## config.mk

```make
export PLATFORM = asap7
export DESIGN_NAME = key_load_sched
export DESIGN_NICKNAME = d
export VERILOG_FILES = /design/src/rtl/key_load_sched_pkg.sv /design/src/rtl/key_load_sched_arb.sv /design/src/rtl/key_load_sched.sv
export SDC_FILE = /design/constraint.sdc
export NUM_CORES = 1
export LEC_CHECK = 0
export BUFFER_PORTS_ARGS = -buffer_cell BUFx3_ASAP7_75t_R
export CAP_MARGIN = 20
export CORE_AREA = 1 1 26.3 26.5
export CORNER = BC
export CTS_BUF_LIST = BUFx8_ASAP7_75t_R
export CTS_CLUSTER_DIAMETER = 30
export DETAILED_ROUTE_END_ITERATION = 12
export DIE_AREA = 0 0 27.3 27.5
export PLACE_DENSITY = 0.89
export SLEW_MARGIN = 5
export SYNTH_ARGS = -nofsm -noshare
export SYNTH_HDL_FRONTEND = slang
export SYNTH_SLANG_ARGS = --single-unit
export TNS_END_PERCENT = 1
```

## constraint.sdc

```tcl
# times in ps, capacitances in fF
create_clock -name clk -period 470 [get_ports clk]
set_clock_uncertainty 10 [all_clocks]
set_input_delay 47 -clock clk [delete_from_list [all_inputs] [get_ports clk]]
set_output_delay 47 -clock clk [all_outputs]
set_load 2 [all_outputs]
```

## src/rtl/key_load_sched_pkg.sv

```systemverilog
// key_load_sched_pkg: shared types and helpers for the key-expansion scheduler
package key_load_sched_pkg;
  typedef logic ulogic1;
  typedef logic [1:0] ulogic2;
  typedef logic [255:0] ulogic256;
  typedef enum logic [1:0] {KEY128 = 2'b00, KEY192 = 2'b01, KEY256 = 2'b10} key_mode_t;
  localparam ulogic2 KEY_ILLEGAL = 2'b11;
  typedef enum logic [2:0] {IDLE, START, WAIT_LOW, WAIT_HIGH, DONE, ERR} ksched_state_t;
  function automatic int wrap_inc(input int i, input int n);
    return (i + 1 == n) ? 0 : i + 1;
  endfunction
endpackage

```

## src/rtl/key_load_sched_arb.sv

```systemverilog
// rr_arbiter_onehot: round-robin pick starting at ptr_i, one-hot grant plus index
module rr_arbiter_onehot #(
  parameter int N = 2,
  parameter int IW = 1
) (
  input  logic [N-1:0]  req_i,
  input  logic [IW-1:0] ptr_i,
  output logic [N-1:0]  gnt_o,
  output logic [IW-1:0] idx_o,
  output logic          any_o
);
  logic [IW-1:0] js;
  assign any_o = |req_i;
  // scan farthest-first so the requester closest to the pointer wins last
  always_comb begin
    gnt_o = '0;
    idx_o = '0;
    js = '0;
    for (int k = N - 1; k >= 0; k--) begin
      js = IW'((int'(ptr_i) + k) % N);
      if (req_i[js]) begin
        gnt_o = '0;
        gnt_o[js] = 1'b1;
        idx_o = js;
      end
    end
  end
endmodule

```

## src/rtl/key_load_sched.sv

```systemverilog
// key_load_sched: round-robin sharing of one AES key-expansion port, with loaded-key reuse
module key_load_sched
  import key_load_sched_pkg::*;
#(
  parameter int NREQ = 2,
  parameter int TIMEOUT = 64,
  localparam int IDXW = $clog2(NREQ)
) (
  input  logic              clk,
  input  logic              resetL,
  input  logic [NREQ-1:0]   req,
  input  logic [NREQ*256-1:0] req_key,
  input  logic [NREQ*2-1:0] req_mode,
  output logic [NREQ-1:0]   done,
  output logic              hit,
  output logic [NREQ-1:0]   err,
  output logic              busy,
  output logic [IDXW-1:0]   owner,
  output logic              owner_valid,
  output logic              key_start,
  output logic [1:0]        key_mode,
  output logic [255:0]      key,
  input  logic              key_ready
);
  localparam int CNTW = $clog2(TIMEOUT) + 1;
  ksched_state_t state_q, state_d;
  logic [IDXW-1:0] ptr_q, ptr_d, win_q, win_d, owner_q, owner_d, gnt_idx;
  logic [NREQ-1:0] gnt, done_q, err_q;
  logic [CNTW-1:0] cnt_q, cnt_d, cnt_inc;
  ulogic256 key_q, key_d, win_key;
  ulogic2 mode_q, mode_d, win_mode;
  logic ov_q, ov_d, hit_q, hit_d, start_q, busy_q, any_req, cache_hit, tmo;

  rr_arbiter_onehot #(.N(NREQ), .IW(IDXW)) u_arb (
    .req_i(req),
    .ptr_i(ptr_q),
    .gnt_o(gnt),
    .idx_o(gnt_idx),
    .any_o(any_req)
  );

  always_comb begin
    win_key = '0;
    win_mode = '0;
    for (int i = 0; i < NREQ; i++) begin
      win_key |= {256{gnt[i]}} & req_key[256*i +: 256];
      win_mode |= {2{gnt[i]}} & req_mode[2*i +: 2];
    end
  end

  assign cache_hit = ov_q && key_ready && win_key == key_q && win_mode == mode_q;
  assign cnt_inc = cnt_q + 1'b1;
  assign tmo = cnt_inc == CNTW'(TIMEOUT - 1);

  always_comb begin
    state_d = state_q;
    ptr_d = ptr_q;
    win_d = win_q;
    cnt_d = cnt_q;
    key_d = key_q;
    mode_d = mode_q;
    owner_d = owner_q;
    ov_d = ov_q;
    hit_d = 1'b0;
    case (state_q)
      IDLE: if (any_req) begin
        win_d = gnt_idx;
        if (win_mode == KEY_ILLEGAL) state_d = ERR;
        else if (cache_hit) begin
          state_d = DONE;
          hit_d = 1'b1;
        end else begin
          key_d = win_key;
          mode_d = win_mode;
          ov_d = 1'b0;
          state_d = START;
        end
      end
      START: begin
        cnt_d = '0;
        state_d = WAIT_LOW;
      end
      WAIT_LOW, WAIT_HIGH: begin
        cnt_d = cnt_inc;
        if (state_q == WAIT_LOW && !key_ready) state_d = WAIT_HIGH;
        else if (state_q == WAIT_HIGH && key_ready) begin
          state_d = DONE;
          owner_d = win_q;
          ov_d = 1'b1;
        end else if (tmo) state_d = ERR;
      end
      default: begin
        ptr_d = IDXW'(wrap_inc(int'(win_q), NREQ));
        state_d = IDLE;
      end
    endcase
  end

  always_ff @(posedge clk) begin
    if (!resetL) begin
      state_q <= IDLE;
      ptr_q <= '0;
      win_q <= '0;
      cnt_q <= '0;
      key_q <= '0;
      mode_q <= '0;
      owner_q <= '0;
      ov_q <= 1'b0;
      hit_q <= 1'b0;
      done_q <= '0;
      err_q <= '0;
      start_q <= 1'b0;
      busy_q <= 1'b0;
    end else begin
      state_q <= state_d;
      ptr_q <= ptr_d;
      win_q <= win_d;
      cnt_q <= cnt_d;
      key_q <= key_d;
      mode_q <= mode_d;
      owner_q <= owner_d;
      ov_q <= ov_d;
      hit_q <= hit_d;
      done_q <= (state_d == DONE) ? NREQ'(1) << win_d : '0;
      err_q <= (state_d == ERR) ? NREQ'(1) << win_d : '0;
      start_q <= state_d == START;
      busy_q <= state_d != IDLE;
    end
  end

  assign done = done_q;
  assign err = err_q;
  assign hit = hit_q;
  assign busy = busy_q;
  assign owner = owner_q;
  assign owner_valid = ov_q;
  assign key_start = start_q;
  assign key_mode = mode_q;
  assign key = key_q;
endmodule

```

==> results.md, run 1 <==
* Yosys reg bits at 279
* Hold depth at 4
* PortBufs at 787
* Max-cap violations at 0
* Clock Pin Slew Worst Setup and Hold Paths at 12 ps
* Seq/Total Area, Yosys at 25.2%
* Family with the most delay on the worst path: compound AO/OA/AOI/OAI gates
* DR vias/cell at 9.43
* WS Path Type: register to register
* Die W at 27.3 um
* Fin cells at 3,696
* Root buf cell: BUFx8
* Core area at 641 sq um
* N_diodes at 0
* Critical path required time at 521 ps
* ANT nets after route at 0
* Critical Path End Type: register
* Die Span Y at 27.5 um
* Final Hold Violating Endpoints at 0
* Pre-CTS WS at -4.69 ps
* Area grow syn2layout at 26.2%
* First-pass GRT wire length at 19,400 um
* Distinct cells, synth at 38
* CTS sink cnt at 279
* # rows at 94
* Final #Nets at 3,958
* Post-synth top flop: DFFHQNx1
* Register-to-Register Path Depth at 13
* Final wirelength at 14,400 um
* WP data arrival at 530 ps
* Worst-path cell chain: BUFx4f -> OA21x2 -> BUFx10 -> AO32x1 -> AO22x1 -> OR5x1 -> OR4x1 -> OR4x1 -> OR4x2 -> BUFx6f -> BUFx12f -> AO21x1 -> OA211x2
* Failing checks: negative setup slack
* Final WS setup at -9.27 ps
* Hold Path Class: input pin to register
* Worst relative slew slack at 17.3%
* Drt pass-1 iters at 7
* TritonCTS Buffers at 36
* Via count at 34,866
* CTS Hold Bufs at 0
* H-tree levels at 2
* Total GRT Usage at 21.7%
* Worst slew pin tran at 265 ps
* Final Cycle Share at 102%
* Largest net degree at the start of global routing at 90
* Buf+Inv Stages, Crit Path at 4
* Synthesized Nets at 3,226
* Mapped Cells at 2,705
* Total gr overflow at 0
* Worst-Skew Late Latency at 66 ps
* Synth Area per Inst at 0.119 sq um
* CTS tree: built
* Initial Utilization at 50.3%
* Cells after DPL at 3,622
* Final min period at 479 ps
* DRT iter0 DRCs at 1,088
* CP Max Fanout at 41
* Final Max Slew Viols at 0
* Vias in the first global route at 29,535
* CP Depth at 13
* Max VDD drop at 3220 uV
* Dpl hpwl at 11,600 um
* Post-synthesis cell area at 323 sq um
* Share of cells above drive strength 1 at 50.7%
* Power Dens Cells at 10,100 nW/um^2
* DIE AREA at 751 sq um
* GPL Wtd Cong at 0.703
* Lkg Pwr at 0.267 uW
* Slowest Stage Delay on Critical Path at 47 ps
* Final setup fails at 112
* Drt drc at 0
* Max Root-Sink Buffers at 3
* Io pins at 788
* Ys Warns at 1
* Outcome: finished, violations left
* Top cell by count, worst path: OR4x1
* FMAX at 2090 MHz
* Fraction of registers with async set/reset at 0%
* Startpoint types: register
* Crit-path slowest cell: AO32x1
* DR WL/cell at 3.90 um
routing by layer:
layer | global-route usage, % | routed length, um
M5 | 8.56 | 1010
M4 | 16.2 | 3430
M7 | 0.0739 | 13
M3 | 37.6 | 5880
M2 | 45.5 | 4010
M6 | 0.559 | 59
synth_stat cells, types with 31 or more instances:
cell | count | area (sq um)
AND2x2 | 42 | 3.67
AND3x1 | 144 | 12.6
AO21x1 | 277 | 24.2
AO22x1 | 31 | 4.07
AO32x1 | 126 | 14.7
AOI221x1 | 33 | 6.74
BUFx2 | 174 | 12.7
BUFx3 | 35 | 3.06
DFFHQNx1 | 279 | 81.4
INVx1 | 291 | 12.7
NOR2x1 | 84 | 7.35
NOR3x1 | 103 | 16.5
OA211x2 | 371 | 43.3
OA21x2 | 133 | 13.6
OR2x2 | 129 | 11.3
OR4x1 | 133 | 13.6
OR5x1 | 56 | 6.53
XNOR2x2 | 64 | 10.3
final cells by class:
class | count | area, sq um
clock buffers | 51 | 8.92
clock inverters | 10 | 0.656
fillers | 3401 | 234
inverters | 292 | 12.8
multi-input cells | 1898 | 210
flip-flops and latches | 279 | 81.4
well taps | 236 | 6.88
repair buffers | 930 | 87.0
worst paths after layout:
kind	slack, ps	from	endpoint
worst min-delay path	7	req_key[371]	key[115]
worst max register to register	-9	ptr_q	key[122]
worst min register to register	31	key[174]	key[174]
worst max-delay path	-9	ptr_q	key[122]
where the power goes:
part | internal, uW | switching, uW
clock network | 496 | 375
registers | 1120 | 155
logic | 1040 | 929
layout by cell type (no fill, tap or decap), drive strengths merged, types with 17 or more instances in the layout:
cell / n
AO21: 277
OR4: 133
AO32: 126
AND4: 17
AOI22: 20
DFFHQN: 279
OAI22: 19
AO22: 31
BUF: 981
NAND2: 27
OR3: 26
INV: 302
OA21: 133
NOR3: 103
OR5: 56
XNOR2: 64
NOR2: 84
OR2: 129
AOI221: 33
AND2: 42
AND3: 144
OA211: 371
registers in the layout (all words and copies together) (netlist names):
signal	count
busy	1
cnt_q	7
done	2
err	2
hit	1
key	256
key_mode	2
key_start	1
owner	1
owner_valid	1
ptr_q	1
state_q	3
win_q	1
tightest hold or removal path, stage by stage:
cell and delay [ps]:
BUFx3 10, AOI22x1 8, AND3x1 18, AOI211x1 8
kinds of logic after synthesis:
family	share of synthesized area (%)
AO/OA/AOI/OAI	37.3
XOR/XNOR	3.18
adder cells (fa/ha/maj)	0.0406
buffers and inverters	9.86
flip-flops	25.2
AND/OR/NAND/NOR	24.4
through the flow:
| stage | hold slack, ps | power, uW | TNS [ps] | cell area [sq um] | util [%] |
|---|---|---|---|---|---|
| 2_1_floorplan | 29.1 | 2600 | 0 | 323 | - |
| 3_3_place_gp | 30.1 | 3190 | -191 | 395 | 61.6 |
| 3_5_place_dp | 30.0 | 3200 | -295 | 395 | 61.6 |
| 4_1_cts | 3.32 | 4040 | 0 | 405 | 63.1 |
| 5_1_grt | 2.29 | 4170 | -20.0 | 407 | 63.5 |
| 6_report | 6.99 | 4120 | -391 | 407 | 63.5 |
timing repair:
item	4_1_cts	5_1_grt
resized for setup	0	23
setup buffers	0	11
endpoints found under the setup margin	0	239
Power figures use the tool's default switching activity.
==> run 2, diff against run 1 <==
Settings changed: RECOVER_POWER set to 100.
==> run 2 against run 1 <==
Compared with the run above: the flow still finishes with violations (negative setup slack); first-iteration DRC count rose by 4.6%; global-route usage unchanged; die area is the same; cell area shrank 1.0%; highest routed layer unchanged.
==> results.md, run 2 (synthesized netlist as in run 1, its figures left out) <==
* Outcome: finished, violations left (unchanged)
* Failing checks: negative setup slack (unchanged)
* Final setup fails at 183 (was 112)
* Io pins at 788 (unchanged)
* CTS sink cnt at 279 (unchanged)
* Via count at 34,856 (was 34,866)
* Hold Path Class: input pin to register (unchanged)
* Share of cells above drive strength 1 at 50.7% (about the same)
* PortBufs at 787 (unchanged)
* Final #Nets at 3,958 (unchanged)
* Worst Hold Endpoint: key[207] (was key[115])
* # rows at 94 (unchanged)
* Slowest Stage Delay on Critical Path at 49 ps (was 47 ps)
* Vias in the first global route at 29,535 (unchanged)
* Hold depth at 4 (unchanged)
* CTS Hold Bufs at 0 (unchanged)
* Critical Path End Type: register (unchanged)
* Total GRT Usage at 21.7% (unchanged)
* Top cell by count, worst path: OR4x1 (unchanged)
* Drt pass-1 iters at 5 (was 7)
* CTS tree: built (unchanged)
* Worst relative slew slack at 17.9% (was 17.3%)
* Critical path required time at 521 ps (about the same)
* Worst-Skew Late Latency at 66 ps (about the same)
* WP data arrival at 534 ps (was 530 ps)
* TritonCTS Buffers at 36 (unchanged)
* Worst hold slack at 6.30 ps (was 6.99 ps)
* Worst-path cell chain: BUFx4f -> OA21x2 -> BUFx10 -> AO32x1 -> AO22x1 -> OR5x1 -> OR4x1 -> OR4x1 -> OR4x2 -> BUFx6f -> BUFx12f -> AO21x1 -> OA211x2 (unchanged)
* Min-delay src: req_key[463] (was req_key[371])
* Cells after DPL at 3,622 (unchanged)
* Startpoint types: register (unchanged)
* Largest register FFs at 256 (unchanged)
* Root buf cell: BUFx8 (unchanged)
* Family with the most delay on the worst path: compound AO/OA/AOI/OAI gates (unchanged)
* Final wirelength at 14,400 um (about the same)
* Max VDD drop at 3210 uV (was 3220 uV)
* Clock Pin Slew Worst Setup and Hold Paths at 12 ps (about the same)
* GPL Wtd Cong at 0.703 (unchanged)
* Crit-path slowest cell: AO32x1 (unchanged)
* FMAX at 2070 MHz (was 2090 MHz)
* R2r endpoint: key[122] (unchanged)
* Finished Cell Area at 403 sq um (was 407 sq um)
* Area grow syn2layout at 25.0% (was 26.2%)
* ANT nets after route at 0 (unchanged)
* WS Path Type: register to register (unchanged)
* DIE AREA at 751 sq um (unchanged)
* Die W at 27.3 um (unchanged)
* R2R setup slack at -13 ps (was -9 ps)
* Dpl hpwl at 11,600 um (unchanged)
* Setup TNS at -997 ps (was -391 ps)
* Final Cycle Share at 103% (was 102%)
* Reg-to-reg startpoint: ptr_q (unchanged)
* Total gr overflow at 0 (unchanged)
* Final WS setup at -13.0 ps (was -9.27 ps)
* Final min period at 483 ps (was 479 ps)
* Commonest cells after routing, fill and taps aside: 599 x BUFx3, 371 x OA211x2, 293 x INVx1 (was 871 x BUFx3, 371 x OA211x2, 293 x INVx1)
* Final Hold Violating Endpoints at 0 (unchanged)
* CP Max Fanout at 41 (unchanged)
* Lkg Pwr at 0.260 uW (was 0.267 uW)
* N_diodes at 0 (unchanged)
* Largest net degree at the start of global routing at 90 (unchanged)
* Final Max Slew Viols at 0 (unchanged)
* Core area at 641 sq um (unchanged)
* Power Dens Cells at 10,100 nW/um^2 (about the same)
* Commonest non-fill, non-tap cell in the layout: BUFx3 (unchanged)
* H-tree levels at 2 (unchanged)
* DR vias/cell at 9.43 (about the same)
* Util after Layout at 62.9% (was 63.5%)
* DR WL/cell at 3.90 um (about the same)
* Initial Utilization at 50.3% (unchanged)
* Placed Area at 395 sq um (unchanged)
* Drt drc at 0 (unchanged)
* Max-cap violations at 0 (unchanged)
* Max Root-Sink Buffers at 3 (unchanged)
* Die Span Y at 27.5 um (unchanged)
* DRT iter0 DRCs at 1,138 (was 1,088)
* First-pass GRT wire length at 19,400 um (unchanged)
* Worst slew pin tran at 263 ps (was 265 ps)
* Register-to-Register Path Depth at 13 (unchanged)
* Buf+Inv Stages, Crit Path at 4 (unchanged)
* Fin cells at 3,696 (unchanged)
==> run 2: changes by cell type in the layout (fill, tap and decap cells not counted) <==
cell    previous run  this run
AO32x2             1         0
BUFx3            871       599
BUFx4              2         1
BUFx2              0       274
BUFx6f            38        37
AO32x1           125       126
==> run 2: where the power goes <==
part	internal [uW]	leakage, uW	total, uW	switching (uW)
Combinational	986	0.207	1910	924
Sequential	1120	0.0451	1280	155
Clock	496	0.00817	872	376
==> run 2: per-stage QoR <==
step | power [uW] | worst slack (ps)
2_1_floorplan | 2600 | 63.8
3_3_place_gp | 3190 | -3.87
3_5_place_dp | 3200 | -4.69
4_1_cts | 4040 | 14.8
5_1_grt | 4120 | -1.80
6_report | 4060 | -13.0
==> run 2: what timing repair did <==
item / in CTS / in global routing
setup buffers: 0 / 11
gates resized for setup: 0 / 23
setup endpoints to repair: 0 / 239
==> run 2: tightest hold or removal path, cell delays in order <==
cell and delay (ps):
BUFx3 10, AOI22x1 8, INVx1 5, OA211x2 21
==> run 2: routing by layer <==
layer  track usage (%)  wire length [um]  vias to the layer above
M1                   -                 -                    11719
M2                45.5              4010                    17546
M3                37.6              5890                     4700
M4                16.2              3450                      831
M5                8.56              1000                       54
M6               0.559                58                        6
M7              0.0739                 5                        -
==> run 2: layout make-up <==
type,instances,area [sq um]
fill,3519,238
multi-input combinational,1898,210
timing repair buffer,930,82.9
sequential,279,81.4
inverter,292,12.8
clock buffer,51,8.92
tap,236,6.88
clock inverter,10,0.656
==> run 2: worst max-delay path by stage <==
stage | from | end | slack [ps] | cells after the start
6_report | ptr_q | key[122] | -13 | 13
3_3_place_gp | req[1] | key[124] | -4 | 13
2_1_floorplan | req[1] | key[25] | 64 | 15
5_1_grt | ptr_q | key[30] | -2 | 13
4_1_cts | ptr_q | key[158] | 15 | 13
3_5_place_dp | req[1] | key[124] | -5 | 13
